[src/rtl/key_event_pkg.sv]
// Shared types and helpers for the key event front end.
package key_event_pkg;

  typedef enum logic [1:0] {
    KEY_RELEASED  = 2'd0,
    KEY_HELD      = 2'd1,
    KEY_REPEATING = 2'd2
  } key_fsm_e;

  function automatic int cnt_width(input int max_val);
    int w;
    w = $clog2(max_val);
    if (w < 1) begin
      w = 1;
    end
    return w;
  endfunction

endpackage

[src/rtl/key_event_chan.sv]
// One key channel: pin synchroniser, debounce, hold/repeat FSM and pulse registers.
module key_event_chan
  import key_event_pkg::*;
#(
  parameter int KEY_ACTIVE_LOW    = 1,
  parameter int SYNC_STAGES       = 2,
  parameter int DEBOUNCE_CYCLES   = 500_000,
  parameter int LONG_PRESS_CYCLES = 50_000_000,
  parameter int REPEAT_CYCLES     = 10_000_000
) (
  input  logic clk,
  input  logic rst,
  input  logic key_pin,
  output logic key_state,
  output logic press_pulse,
  output logic release_pulse,
  output logic long_pulse,
  output logic repeat_pulse,
  output logic event_next
);

  localparam int DEB_W    = cnt_width(DEBOUNCE_CYCLES);
  localparam int HOLD_MAX = (LONG_PRESS_CYCLES > REPEAT_CYCLES) ? LONG_PRESS_CYCLES : REPEAT_CYCLES;
  localparam int HOLD_W   = cnt_width(HOLD_MAX);
  localparam logic IDLE_LEVEL = (KEY_ACTIVE_LOW != 0) ? 1'b1 : 1'b0;
  localparam logic [DEB_W-1:0]  DEB_LAST  = DEB_W'(DEBOUNCE_CYCLES - 1);
  localparam logic [HOLD_W-1:0] LONG_LAST = HOLD_W'(LONG_PRESS_CYCLES - 1);
  localparam logic [HOLD_W-1:0] REP_LAST  = HOLD_W'((REPEAT_CYCLES > 0) ? (REPEAT_CYCLES - 1) : 0);

  logic [SYNC_STAGES-1:0] sync_r;
  logic [DEB_W-1:0]       deb_cnt_r;
  logic [HOLD_W-1:0]      hold_cnt_r;
  key_fsm_e               state_r;
  logic                   long_done_r;
  logic pressed_s, differ_s, accept_s, long_hit_s, rep_hit_s;

  // Event decisions from the registered state and the synchronised level
  always_comb begin
    pressed_s  = sync_r[SYNC_STAGES-1] ^ IDLE_LEVEL;
    differ_s   = pressed_s ^ key_state;
    accept_s   = differ_s & (deb_cnt_r == DEB_LAST);
    long_hit_s = (state_r == KEY_HELD) & ~long_done_r & (hold_cnt_r == LONG_LAST);
    rep_hit_s  = (state_r == KEY_REPEATING) & (hold_cnt_r == REP_LAST);
    event_next = accept_s | long_hit_s | rep_hit_s;
  end

  // Synchroniser chain, parked at the not-pressed pin level on reset
  always_ff @(posedge clk) begin
    if (rst) begin
      sync_r <= {SYNC_STAGES{IDLE_LEVEL}};
    end else begin
      sync_r <= {sync_r[SYNC_STAGES-2:0], key_pin};
    end
  end

  // Debounce counter, channel FSM, hold counter and registered pulses
  always_ff @(posedge clk) begin
    if (rst) begin
      deb_cnt_r     <= '0;
      hold_cnt_r    <= '0;
      state_r       <= KEY_RELEASED;
      long_done_r   <= 1'b0;
      key_state     <= 1'b0;
      press_pulse   <= 1'b0;
      release_pulse <= 1'b0;
      long_pulse    <= 1'b0;
      repeat_pulse  <= 1'b0;
    end else begin
      press_pulse   <= 1'b0;
      release_pulse <= 1'b0;
      long_pulse    <= 1'b0;
      repeat_pulse  <= 1'b0;

      if (!differ_s || accept_s) begin
        deb_cnt_r <= '0;
      end else begin
        deb_cnt_r <= deb_cnt_r + DEB_W'(1);
      end

      // An accepted level change wins over any hold threshold in the same cycle
      if (accept_s) begin
        key_state   <= ~key_state;
        hold_cnt_r  <= '0;
        long_done_r <= 1'b0;
        if (key_state) begin
          release_pulse <= 1'b1;
          state_r       <= KEY_RELEASED;
        end else begin
          press_pulse <= 1'b1;
          state_r     <= KEY_HELD;
        end
      end else begin
        case (state_r)
          KEY_HELD: begin
            if (long_done_r) begin
              hold_cnt_r <= hold_cnt_r;
            end else if (long_hit_s) begin
              long_pulse <= 1'b1;
              if (REPEAT_CYCLES == 0) begin
                long_done_r <= 1'b1;
              end else begin
                hold_cnt_r <= '0;
                state_r    <= KEY_REPEATING;
              end
            end else begin
              hold_cnt_r <= hold_cnt_r + HOLD_W'(1);
            end
          end
          KEY_REPEATING: begin
            if (rep_hit_s) begin
              repeat_pulse <= 1'b1;
              hold_cnt_r   <= '0;
            end else begin
              hold_cnt_r <= hold_cnt_r + HOLD_W'(1);
            end
          end
          default: begin
            hold_cnt_r <= '0;
            state_r    <= KEY_RELEASED;
          end
        endcase
      end
    end
  end

endmodule

[src/rtl/key_event_gen.sv]
// Multi-channel push-button front end: NUM_KEYS independent channels plus a
// registered any_event flag coincident with the per-channel pulses.
module key_event_gen
  import key_event_pkg::*;
#(
  parameter int NUM_KEYS          = 5,
  parameter int KEY_ACTIVE_LOW    = 1,
  parameter int SYNC_STAGES       = 2,
  parameter int DEBOUNCE_CYCLES   = 500_000,
  parameter int LONG_PRESS_CYCLES = 50_000_000,
  parameter int REPEAT_CYCLES     = 10_000_000
) (
  input  logic                clk,
  input  logic                rst,
  input  logic [NUM_KEYS-1:0] key_in,
  output logic [NUM_KEYS-1:0] key_state,
  output logic [NUM_KEYS-1:0] press_pulse,
  output logic [NUM_KEYS-1:0] release_pulse,
  output logic [NUM_KEYS-1:0] long_pulse,
  output logic [NUM_KEYS-1:0] repeat_pulse,
  output logic                any_event
);

  logic [NUM_KEYS-1:0] event_next_s;

  for (genvar k = 0; k < NUM_KEYS; k++) begin : g_chan
    key_event_chan #(
      .KEY_ACTIVE_LOW   (KEY_ACTIVE_LOW),
      .SYNC_STAGES      (SYNC_STAGES),
      .DEBOUNCE_CYCLES  (DEBOUNCE_CYCLES),
      .LONG_PRESS_CYCLES(LONG_PRESS_CYCLES),
      .REPEAT_CYCLES    (REPEAT_CYCLES)
    ) u_chan (
      .clk          (clk),
      .rst          (rst),
      .key_pin      (key_in[k]),
      .key_state    (key_state[k]),
      .press_pulse  (press_pulse[k]),
      .release_pulse(release_pulse[k]),
      .long_pulse   (long_pulse[k]),
      .repeat_pulse (repeat_pulse[k]),
      .event_next   (event_next_s[k])
    );
  end

  // any_event is registered from the channels' next-pulse terms so it lines up with the pulses
  always_ff @(posedge clk) begin
    if (rst) begin
      any_event <= 1'b0;
    end else begin
      any_event <= |event_next_s;
    end
  end

endmodule

[config.mk]
export PLATFORM = ihp-sg13g2
export DESIGN_NAME = key_event_gen
export DESIGN_NICKNAME = d
export VERILOG_FILES = /design/src/rtl/key_event_pkg.sv /design/src/rtl/key_event_chan.sv /design/src/rtl/key_event_gen.sv
export SDC_FILE = /design/constraint.sdc
export NUM_CORES = 1
export LEC_CHECK = 0
export ABC_CLOCK_PERIOD_IN_PS = 1700
export BUFFER_PORTS_ARGS = -buffer_cell sg13g2_buf_1
export CAP_MARGIN = 15
export CELL_PAD_IN_SITES_DETAIL_PLACEMENT = 2
export CELL_PAD_IN_SITES_GLOBAL_PLACEMENT = 2
export CORE_MARGIN = 20
export CORE_UTILIZATION = 43
export DETAILED_ROUTE_END_ITERATION = 12
export MAX_ROUTING_LAYER = Metal4
export PLACE_DENSITY_LB_ADDON = 0.12
export SETUP_SLACK_MARGIN = 0.5
export SYNTH_ARGS = -nofsm -noshare
export SYNTH_HDL_FRONTEND = slang
export SYNTH_SLANG_ARGS = --single-unit
[constraint.sdc]
create_clock -name clk -period 1.7 [get_ports clk]
set_input_delay 0.34 -clock clk [delete_from_list [all_inputs] [get_ports clk]]
set_output_delay 0.34 -clock clk [all_outputs]
set_load 0.02 [all_outputs]
==> results of run 1 <==
cell usage after synthesis, types with 19 or more instances:
cell / number
sg13g2_nand2_1: 94
sg13g2_nand3_1: 72
sg13g2_dfrbpq_1: 271
sg13g2_and3_1: 19
sg13g2_and4_1: 19
sg13g2_buf_2: 28
sg13g2_buf_1: 69
sg13g2_nor3_1: 37
sg13g2_o21ai_1: 25
sg13g2_nand4_1: 53
sg13g2_nor2_1: 265
sg13g2_xnor2_1: 100
sg13g2_nor2b_1: 26
sg13g2_inv_1: 42
sg13g2_nor4_1: 27
sg13g2_xor2_1: 118
sg13g2_and2_1: 26
layer usage:
metal,vias up,wire [um],GRT usage
Metal4,0,1560,0.00118
Metal3,188,20600,0.113
Metal1,5675,-,-
Metal2,5399,36600,0.223
Metal5,-,0,-
cell families after synthesis:
kind of cell / after synthesis / synth area share
buffers and inverters: 146 / 0.0456
other: 1 / 0.000300
AOI/OAI and AO/OA: 42 / 0.0172
and+or+nand+nor: 703 / 0.258
DFF: 271 / 0.548
xor gates and xnor gates: 218 / 0.131
repair_timing:
action                     in CTS  in global routing
gates resized for setup       262                211
hold endpoints to repair        0                  0
setup endpoints to repair     243                260
setup buffers                 223                 86
pin swaps                     194                183
metrics by stage:
stage                     utilization  instance area (sq um)  hold slack, ps  std cells  worst slack [ps]
after floorplan                     -                  26500             258       1651               346
after global placement          0.469                  26000             269       1624               107
after detailed placement        0.469                  26000             272       1624              72.8
after CTS                       0.554                  30800             191       1897               316
after global routing            0.582                  32300             167       1983               183
final                           0.582                  32300             206       1983               284
critical path, cell delays in order, from the launching register on:
cell	delay, ps
sg13g2_dfrbpq_2	210
sg13g2_buf_2	100
sg13g2_nor2b_1	100
sg13g2_nand4_1	200
sg13g2_buf_2	140
sg13g2_buf_1	80
sg13g2_or4_1	200
sg13g2_nand3_1	60
sg13g2_buf_4	120
sg13g2_buf_1	70
sg13g2_nor2_1	30
worst min path at each step:
stage	start	endpoint	slack (ps)	depth (start not counted)
after global routing	key_in[3]	g_chan[3].u_chan.sync_r[0]	170	2
after detailed placement	g_chan[2].u_chan.sync_r[0]	g_chan[2].u_chan.sync_r[1]	270	1
after global placement	g_chan[3].u_chan.deb_cnt_r[0]	g_chan[3].u_chan.deb_cnt_r[0]	270	1
after CTS	key_in[4]	g_chan[4].u_chan.sync_r[0]	190	2
final	key_in[3]	g_chan[3].u_chan.sync_r[0]	210	2
after floorplan	g_chan[3].u_chan.deb_cnt_r[0]	g_chan[3].u_chan.deb_cnt_r[0]	260	1
registers in the layout, summed over array words and instances (netlist names):
| register | count |
|---|---|
| any_event | 1 |
| g_chan.u_chan.deb_cnt_r | 95 |
| g_chan.u_chan.hold_cnt_r | 130 |
| g_chan.u_chan.key_state | 5 |
| g_chan.u_chan.long_pulse | 5 |
| g_chan.u_chan.press_pulse | 5 |
| g_chan.u_chan.release_pulse | 5 |
| g_chan.u_chan.repeat_pulse | 5 |
| g_chan.u_chan.state_r | 10 |
| g_chan.u_chan.sync_r | 10 |
power groups by stage:
| stage | Combinational (mW) | Clock [mW] | Sequential (mW) |
|---|---|---|---|
| final | 0.187 | 5.81 | 8.65 |
| after global routing | 0.210 | 6.08 | 8.64 |
| after CTS | 0.138 | 5.81 | 8.64 |
| after detailed placement | 0.111 | 0 | 8.71 |
| after global placement | 0.109 | 0 | 8.71 |
| after floorplan | 0.0954 | 0 | 8.71 |
area by class of cell:
cell class / count / share of cell area
Inverter: 42 / 0.00707
Tie cell: 271 / 0.0608
Clock inverter: 1 / 0.000168
Multi-Input combinational cell: 963 / 0.344
Timing Repair Buffer: 386 / 0.109
Sequential cell: 271 / 0.416
Clock buffer: 49 / 0.0627
==> metrics list, run 1 <==
* H-tree levels: 3
* TritonCTS clock tree: built
- Overall die area: approximately 77000 sq um
- Most frequent standard cell in the layout excluding fill and tap cells: sg13g2_buf_1
- Highest-count cells in the layout ignoring fill and taps: 272 x sg13g2_buf_1, 271 x sg13g2_tiehi, 171 x sg13g2_dfrbpq_1
- A synthesized cell averages 17.5 sq um.
* Min cycle time layout: 1420 ps
- Synth Register Bits: around 270
- Comb power frac: 0.013
* Reg power frac: 0.591
- Number of max-fanout violations in the final report: 0
* Latest clock arrival within the worst-skew pair: 310 ps
- Cell taking the most area after synthesis: sg13g2_dfrbpq_1
* CP Launch Type: flop
- Top-level port count: 33
- Worst Setup End Kind: flop
- Wire length of the first global-routing pass: 76.7 mm
* Antenna-violating nets left: 0
- During placement, the flow inserted port buffers numbering 32.
- For this design, the sink count on the clock tree is 271.
- Measured slew at the worst slew-check pin: 494 ps
- The share of synthesized area in the top cell type comes to 0.548.
- After technology mapping, the gate count stands at 1381.
- Of the cells placed in the final design, the portion with a size suffix greater than 1 is 0.290.
* Placed wire-length estimate after detailed placement: about 30 mm
- Detail-routed net length per standard cell: ~30 um
* Std cell rows: 62
- At the worst endpoint, the arrival time is 1610 ps.
* Critical path peak fanout: 6
* Initial DRT Pass Iterations: 4
- For this block, the routed nets add up to 58.7 mm of wire.
* Multi-input gate area in the final layout: roughly 11000 sq um
- Reg2Reg Setup Slack: 280 ps
* Starting Density: 0.436
- The worst register-to-register path begins at g_chan[2].u_chan.hold_cnt_r[10].
- Overall routing resource usage: 0.113
- The internal power of the cells totals 12.5 mW.
- Total negative slack for setup checks: 0 ps
- The die is 277 um wide.
- The critical path in this run is classified as flop to flop.
* Net count, final: 1985
- The layout has 3207 filler cells.
* Clk buf depth: 3
- Number of diodes: 0
- The design draws about 15 mW.
- Largest net degree at the start of global routing: 9
- Worst relative slew slack: 0.803
- During tapcell insertion the tool placed 0 well taps.
- Final Wtd Congestion: 0.580
* Via-to-Cell Ratio: approximately 5.7
- Net switching power of the design: ~2.2 mW
* PwrDens: 453 nW/um^2
- CTS root buffer: sg13g2_buf_8
- The initial antenna violation count is 0.
* Total standard cell area after synthesis: 24200 sq um
- Post-route clock period utilization: 0.833
- Main flop type after synthesis: sg13g2_dfrbpq_1
- Proportion of synthesized chip area in sequential cells: 0.548
- Fmax achieved: between 0.7 and 0.8 GHz
- Maximum resistive drop on vdd: 0.0148 V
- Global routing finished with a remaining overflow of 0.
* Endpoint required time on the critical path: 1890 ps
- Setup repair after global routing could not meet its margin everywhere.
- After floorplanning, the core was sized to cover roughly 56000 sq um.
* Starting DRT DRC Count: 569
- Hold repair after CTS inserted 0 buffers.
- Outcome: finished, final reports clean
- The share of total power dissipated in the clock network is 0.397.
- Floorplan die height: around 280 um
- Maximum capacitance violations: 0
- Final Hold Viols: 0
- Endpoint of the most critical register-to-register path: g_chan[2].u_chan.hold_cnt_r[12]
- Via count of the routed design: around 11k
- The most critical setup path has its endpoint at g_chan[2].u_chan.hold_cnt_r[12].
* Cts bufs inserted: 43
- In this run the worst hold path is classified as input port to flop.
* Clock edge transition at the registers on the reported setup and hold paths: 30 ps
- For this design the static power due to leakage is about 1600 nW.
- Setup violations remaining at the end of the flow were counted as 0.
- Reg2reg path depth: 10
- By area the synthesized netlist is led by sg13g2_dfrbpq_1 55%, sg13g2_nor2_1 7.9%, sg13g2_xor2_1 7.1%.
* Final setup skew: between 9 and 10 ps
* Synth Warn #: 1
- Vias in the first global route: roughly 12k
* Number of distinct library cells after synthesis: 32
* Syn-to-layout area delta: 33.5%
- Switching share of total power: 0.147
* Critical path origin: g_chan[2].u_chan.hold_cnt_r[10]
- Registers take 13500 sq um.
- The max-slew violation count was 0.
- After detailed routing, the number of remaining DRC violations is 0.
No activity file was read; power rests on OpenSTA's default activity.
==> inputs of run 2 (changes only) <==
--- a/config.mk
+++ b/config.mk
@@ -5,13 +5,13 @@
 export SDC_FILE = /design/constraint.sdc
 export NUM_CORES = 1
 export LEC_CHECK = 0
-export ABC_CLOCK_PERIOD_IN_PS = 1700
+export ABC_CLOCK_PERIOD_IN_PS = 1200
 export BUFFER_PORTS_ARGS = -buffer_cell sg13g2_buf_1
 export CAP_MARGIN = 15
 export CELL_PAD_IN_SITES_DETAIL_PLACEMENT = 2
 export CELL_PAD_IN_SITES_GLOBAL_PLACEMENT = 2
 export CORE_MARGIN = 20
-export CORE_UTILIZATION = 43
+export CORE_UTILIZATION = 39
 export DETAILED_ROUTE_END_ITERATION = 12
 export MAX_ROUTING_LAYER = Metal4
 export PLACE_DENSITY_LB_ADDON = 0.12
==> constraint.sdc (replaced) <==
create_clock -name clk -period 1.2 [get_ports clk]
set_input_delay 0.24 -clock clk [delete_from_list [all_inputs] [get_ports clk]]
set_output_delay 0.24 -clock clk [all_outputs]
set_load 0.02 [all_outputs]
==> metrics list, run 2 (same netlist as run 1, synthesis figures left out) <==
* Wirelength, routed: between 60 and 70 mm
* Global routing's busiest layer: Metal2
- Post-route clock period utilization: 1.30
- Cts-stage hold buffer count: 0
- Of the cells placed in the final design, the portion with a size suffix greater than 1 is 0.295.
* Multi-input gate area in the final layout: 11100 sq um
- Metal4 track utilization from global routing: 0.000307
- Via count of the routed design: 11.9k
* Final Cell Area: around 35000 sq um
- In this run the worst setup path begins at g_chan[4].u_chan.hold_cnt_r[0].
* Starting Density: 0.396
- Clock tree synthesis found a total of between 200 and 300 sinks.
- In this run the tightest slew margin relative to its limit is 0.882.
- Overall die area: 83600 sq um
- Violations in the final reports: negative setup slack
- Final Hold Viols: 0
- Critical path peak fanout: 4
- Via-to-Cell Ratio: 5.46
- Std cell rows: 65
- Across the whole layout, storage elements account for 13400 sq um.
- Total negative slack for setup checks: -27570 ps
* Cell total after placement: 1932
- Top register by number of flip-flops: g_chan.u_chan.hold_cnt_r
* Metal3 usage: 0.113
* RR Startpoint: g_chan[4].u_chan.hold_cnt_r[0]
- Number of non-filler instances in the completed layout: 2181
- For this floorplan the total number of well-tap instances is 0.
- Number of diodes: 0
* Maximum capacitance violations: 0
* Arrival time worst endpoint: 1750 ps
- Top-level port count: 33
* Syn-to-layout area delta: 43.7%
* Most frequent standard cell in the layout excluding fill and tap cells: sg13g2_buf_1
- The wire-length estimate of the detail-placed layout is 35.8 mm.
* Clock edge transition at the registers on the reported setup and hold paths: 30 ps
- Largest register FFs: 130
- STA classifies the critical path startpoint as a flop.
* Initial DRT Pass Iterations: 5
- The first routing iteration left 535 violations.
- Latest clock arrival within the worst-skew pair: approximately 320 ps
- The floorplan step defined a core boundary enclosing 61100 sq um.
* Number of inserted filler cells in the final layout: 3567
* Cts bufs inserted: 43
- Global route total overflow: 0
- H-tree levels: 3
- The design draws a little over 20 mW.
- The cell sitting at the root of the clock tree is a sg13g2_buf_8.
- Setup slack on the critical path of the routed design comes to -364 ps.
- Outcome: finished with violations
- Dividing total power by cell area gives a power density of 598 nW/um^2.
- Derived from the worst setup path, the maximum achievable clock frequency is between 0.6 and 0.7 GHz.
- Routability-driven placement finished with a final weighted congestion of 0.583.
- Maximum resistive drop on vdd: 0.0232 V
* Number of max-fanout violations in the final report: 0
- Setup repair after global routing could not meet its margin everywhere.
- Hold Slack: 98.2 ps
- The floorplan step set the die width to 289 um.
* Worst slack, placed: -263 ps
- Final setup skew: between 10 and 15 ps
- For the worst setup path, the data required time is 1380 ps.
- In this run the worst hold path is classified as input port to flop.
- After detailed placement, the total cell area comes to 29000 sq um.
- Buffers on Ports: 32
* Min cycle time layout: 1560 ps
* Crit Path Category: flop to flop
- Net count, final: approximately 2.2k
* Measured slew at the worst slew-check pin: approximately 300 ps
- Vias in the first global route: 12.5k
- Clk buf depth: 3
- Number of design rule violations left after detail routing: 0
- Overall routing resource usage: 0.115
- Highest-count cells in the layout ignoring fill and taps: 386 x sg13g2_buf_1, 271 x sg13g2_tiehi, 188 x sg13g2_dfrbpq_1
- The largest registers in the layout are g_chan.u_chan.hold_cnt_r x130, g_chan.u_chan.deb_cnt_r x95.
- Static power due to leakage: around 1800 nW
- Hold Crit Start: key_in[1]
- Floorplan die height: 289 um
- TritonCTS clock tree: built
* Number of max-slew violations in the final report: 0
* Detail-routed net length per standard cell: 28.4 um
* Final setup violation count: 225
- Entering global routing, the biggest net connects 9 pins.
- Final core utilization: 0.569
* Worst Setup End Kind: flop
- Metal2 Usage GRT: 0.232
* Wire length of the first global-routing pass: 85.2 mm
- The count of nets left with antenna violations once routing finished came out at 0.
- The initial antenna violation count was 0.
-- run 2: cell types whose count changed in the layout (fill, tap and decap cells not counted), sizes merged --
cell and change:
buf +198
-- run 2: timing repair --
item	CTS	global route
pin swaps	156	145
setup endpoints to repair	289	290
setup buffers	115	84
gates resized for setup	292	171
-- run 2: path summary, 6_finish.rpt --
| check | to | slack, ps | cells past startpoint |
|---|---|---|---|
| worst max register to register | g_chan[4].u_chan.hold_cnt_r[20] | -360 | 8 |
| worst min register to register | g_chan[0].u_chan.sync_r[1] | 290 | 1 |
| worst min-delay path | g_chan[1].u_chan.sync_r[0] | 100 | 2 |
| worst max-delay path | g_chan[4].u_chan.hold_cnt_r[20] | -360 | 8 |
-- run 2: cell type report --
class | instances | area share
sequential | 271 | 0.386
multi-input combinational | 963 | 0.320
timing repair buffer | 584 | 0.172
clock buffer | 49 | 0.0583
tie | 271 | 0.0565
inverter | 42 | 0.00709
clock inverter | 1 | 0.000156
-- run 2: worst max-delay path, stage by stage (launching register included) --
cell and delay [ps]:
sg13g2_dfrbpq_2 180, sg13g2_and4_2 210, sg13g2_nand4_1 210, sg13g2_nor4_2 210
sg13g2_buf_1 120, sg13g2_nand3_1 180, sg13g2_buf_1 120, sg13g2_xnor2_1 110
sg13g2_nor2_1 90
-- run 2: layer usage --
metal / vias up / routed length, um
Metal2: 5643 / 38900
Metal5: - / 0
Metal4: 0 / 1330
Metal3: 184 / 21700
Metal1: 6076 / -
-- run 2: power breakdown --
group | internal [mW] | switching, mW
combinational | 0.0796 | 0.206
clock | 5.38 | 2.88
sequential | 12.2 | 0.00567
total | 17.7 | 3.09
==> inputs of run 3 (changes only) <==
--- a/config.mk
+++ b/config.mk
@@ -10,6 +10,7 @@
 export CAP_MARGIN = 15
 export CELL_PAD_IN_SITES_DETAIL_PLACEMENT = 2
 export CELL_PAD_IN_SITES_GLOBAL_PLACEMENT = 2
+export CORE_ASPECT_RATIO = 1.25
 export CORE_MARGIN = 20
 export CORE_UTILIZATION = 39
 export DETAILED_ROUTE_END_ITERATION = 12
==> metrics list, run 3 (same netlist as run 1, synthesis figures left out) <==
- Final setup violation count: 206
* Wire length of the first global-routing pass: 79.3 mm
* Largest net degree at the start of global routing: 9
- CP Launch Type: flop
- Final Wtd Congestion: 0.589
* Cts-stage hold buffer count: 0
- Starting DRT DRC Count: ~360
- STA classifies the critical path endpoint as a flop.
- Post-route clock period utilization: 1.10
- Top-level port count: 33
- In the routed design, unresolved DRC markers number 0.
- Hold Slack: between 100 and 150 ps
- Setup repair after global routing could not meet its margin everywhere.
- Detail-routed net length per standard cell: 24.8 um
- In this run the number of H-tree levels came out at 3.
* Total negative slack for setup checks: -12320 ps
* TritonCTS clock tree: built
* Clk buf depth: 3
* Maximum capacitance violations: 0
* Final setup skew: 12.0 ps
- Placed wire-length estimate after detailed placement: 35.1 mm
- Of the total power, the share spent switching nets is 0.145.
- Vias in the first global route: 12.0k
- Top register by number of flip-flops: g_chan.u_chan.hold_cnt_r
* Outcome: finished with violations
- Initial DRT Pass Iterations: 4
- Number of tap cells added at floorplan: 0
- The die covers 83700 sq um.
- Reg power frac: 0.592
- Syn-to-layout area delta: 41.6%
- CTS saw roughly 270 sinks.
* Highest-count cells in the layout ignoring fill and taps: 356 x sg13g2_buf_1, 271 x sg13g2_tiehi, 186 x sg13g2_dfrbpq_1
- Fmax achieved: 0.759 GHz
* Final core utilization: 0.567
- The min-delay analysis places its worst path in the category input port to flop.
- The worst setup path is of the flop to flop kind.
* Violations in the final reports: negative setup slack
- Clock edge transition at the registers on the reported setup and hold paths: 30 ps
* Static power due to leakage: 1820 nW
- After layout, the design draws a total of 20.7 mW.
- In this run the remaining antenna-violating nets after routing total 0.
- Largest register FFs: 130
- Wirelength, routed: 53.1 mm
* Maximum resistive drop on vdd: 0.0163 V
- Buffers placed on the I/O ports in this run total 32.
- Die boundary width: 263 um
- The number of clock buffers added by TritonCTS is 43.
- The final hold violation count came to 0.
- Across all layers, the routed design uses 11.0k vias.
- Clock latency on the worst-skew pair, taken at its later pin, is 310 ps.
* Internal power contribution: 17.7 mW
- Of the total power, the clock network draws 0.395.
- Worst relative slew slack: 0.869
* Final setup margin: -117 ps
- The number of antenna diodes in the final layout is 0.
- The max-slew violation count was 0.
* Arrival time worst endpoint: about 1500 ps
- Initial antenna violation count: 0
- Global route total overflow: 0
* Fraction of final layout cells sized beyond drive strength 1: 0.298
* Floorplan die height: between 300 and 400 um
- In this run the power spent charging and discharging nets is about 3.0 mW.
- In the routed layout, each cell is associated on average with a via count of 5.15.
- Min cycle time layout: ~1300 ps
* Number of inserted filler cells in the final layout: 3577
- PwrDens: 604 nW/um^2
* Starting Density: 0.400
- Leaving out fill and tap cells, the most frequent cell in the layout is sg13g2_buf_1.
* Measured slew at the worst slew-check pin: 328 ps
- Before CTS, the worst setup slack after placement is -246 ps.
* Overall routing resource usage: 0.107
* Std cell rows: 72
- The number of max-fanout violations in the final report was 0.
- STA puts the critical path data required time at roughly 1400 ps.
- In the final design database the tool counted 2141 nets.
* Core area: 60500 sq um
- Of the total power, combinational logic draws 0.013.
- CTS root buffer: sg13g2_buf_8
- Biggest registers after layout: g_chan.u_chan.hold_cnt_r x130, g_chan.u_chan.deb_cnt_r x95
- In this run the worst path has a maximum fanout of 3.
-- run 3: final timing paths --
check,from,to,slack [ps],cells after the start
worst max-delay path,g_chan[2].u_chan.deb_cnt_r[3],g_chan[2].u_chan.deb_cnt_r[9],-120,10
worst min-delay path,key_in[0],g_chan[0].u_chan.sync_r[0],110,2
worst max register to register,g_chan[2].u_chan.deb_cnt_r[3],g_chan[2].u_chan.deb_cnt_r[9],-120,10
worst min register to register,g_chan[4].u_chan.sync_r[0],g_chan[4].u_chan.sync_r[1],280,1
-- run 3: what timing repair did --
item / CTS / global route
resized for setup: 244 / 196
setup buffers: 87 / 61
endpoints found under the setup margin: 290 / 290
pin swaps: 151 / 129
-- run 3: metal layers --
layer / global-route usage / part of all wire / vias to the layer above / wire length, um
Metal1: - / - / 5996 / -
Metal2: 0.223 / 0.65 / 4961 / 34700
Metal3: 0.0991 / 0.34 / 62 / 18000
Metal4: 0 / 0.0076 / 0 / 404
Metal5: - / 0 / - / 0
-- run 3: worst max-delay path, cell delays in order (launching register included) --
cell and delay [ps]:
sg13g2_dfrbpq_1 180, sg13g2_and4_2 210, sg13g2_nand4_1 90, sg13g2_buf_2 110
sg13g2_buf_1 70, sg13g2_buf_2 80, sg13g2_nor2_2 80, sg13g2_buf_2 100
sg13g2_nand2_2 50, sg13g2_xor2_1 120, sg13g2_nor2_1 80
-- run 3: stage by stage --
stage / instance area, sq um / std cells
6_report: 34300 / 2139
5_1_grt: 34300 / 2139
4_1_cts: 32900 / 2078
3_5_place_dp: 29100 / 1941
3_3_place_gp: 29100 / 1941
2_1_floorplan: 27100 / 1651
-- run 3: cell type report --
| class | count | area, sq um | area share |
|---|---|---|---|
| timing repair buffer | 542 | 5470 | 0.160 |
| clock buffer | 49 | 2030 | 0.0591 |
| inverter | 42 | 241 | 0.00704 |
| sequential | 271 | 13400 | 0.392 |
| multi-input combinational | 963 | 11100 | 0.325 |
| tie | 271 | 1970 | 0.0574 |
| clock inverter | 1 | 5.44 | 0.000159 |
-- run 3: power by group through the flow --
stage	clock network [mW]	registers, mW	logic [mW]
6_report	8.18	12.2	0.275
3_3_place_gp	0	12.3	0.195
4_1_cts	8.28	12.2	0.231
2_1_floorplan	0	12.3	0.158
5_1_grt	8.63	12.2	0.311
3_5_place_dp	0	12.3	0.197
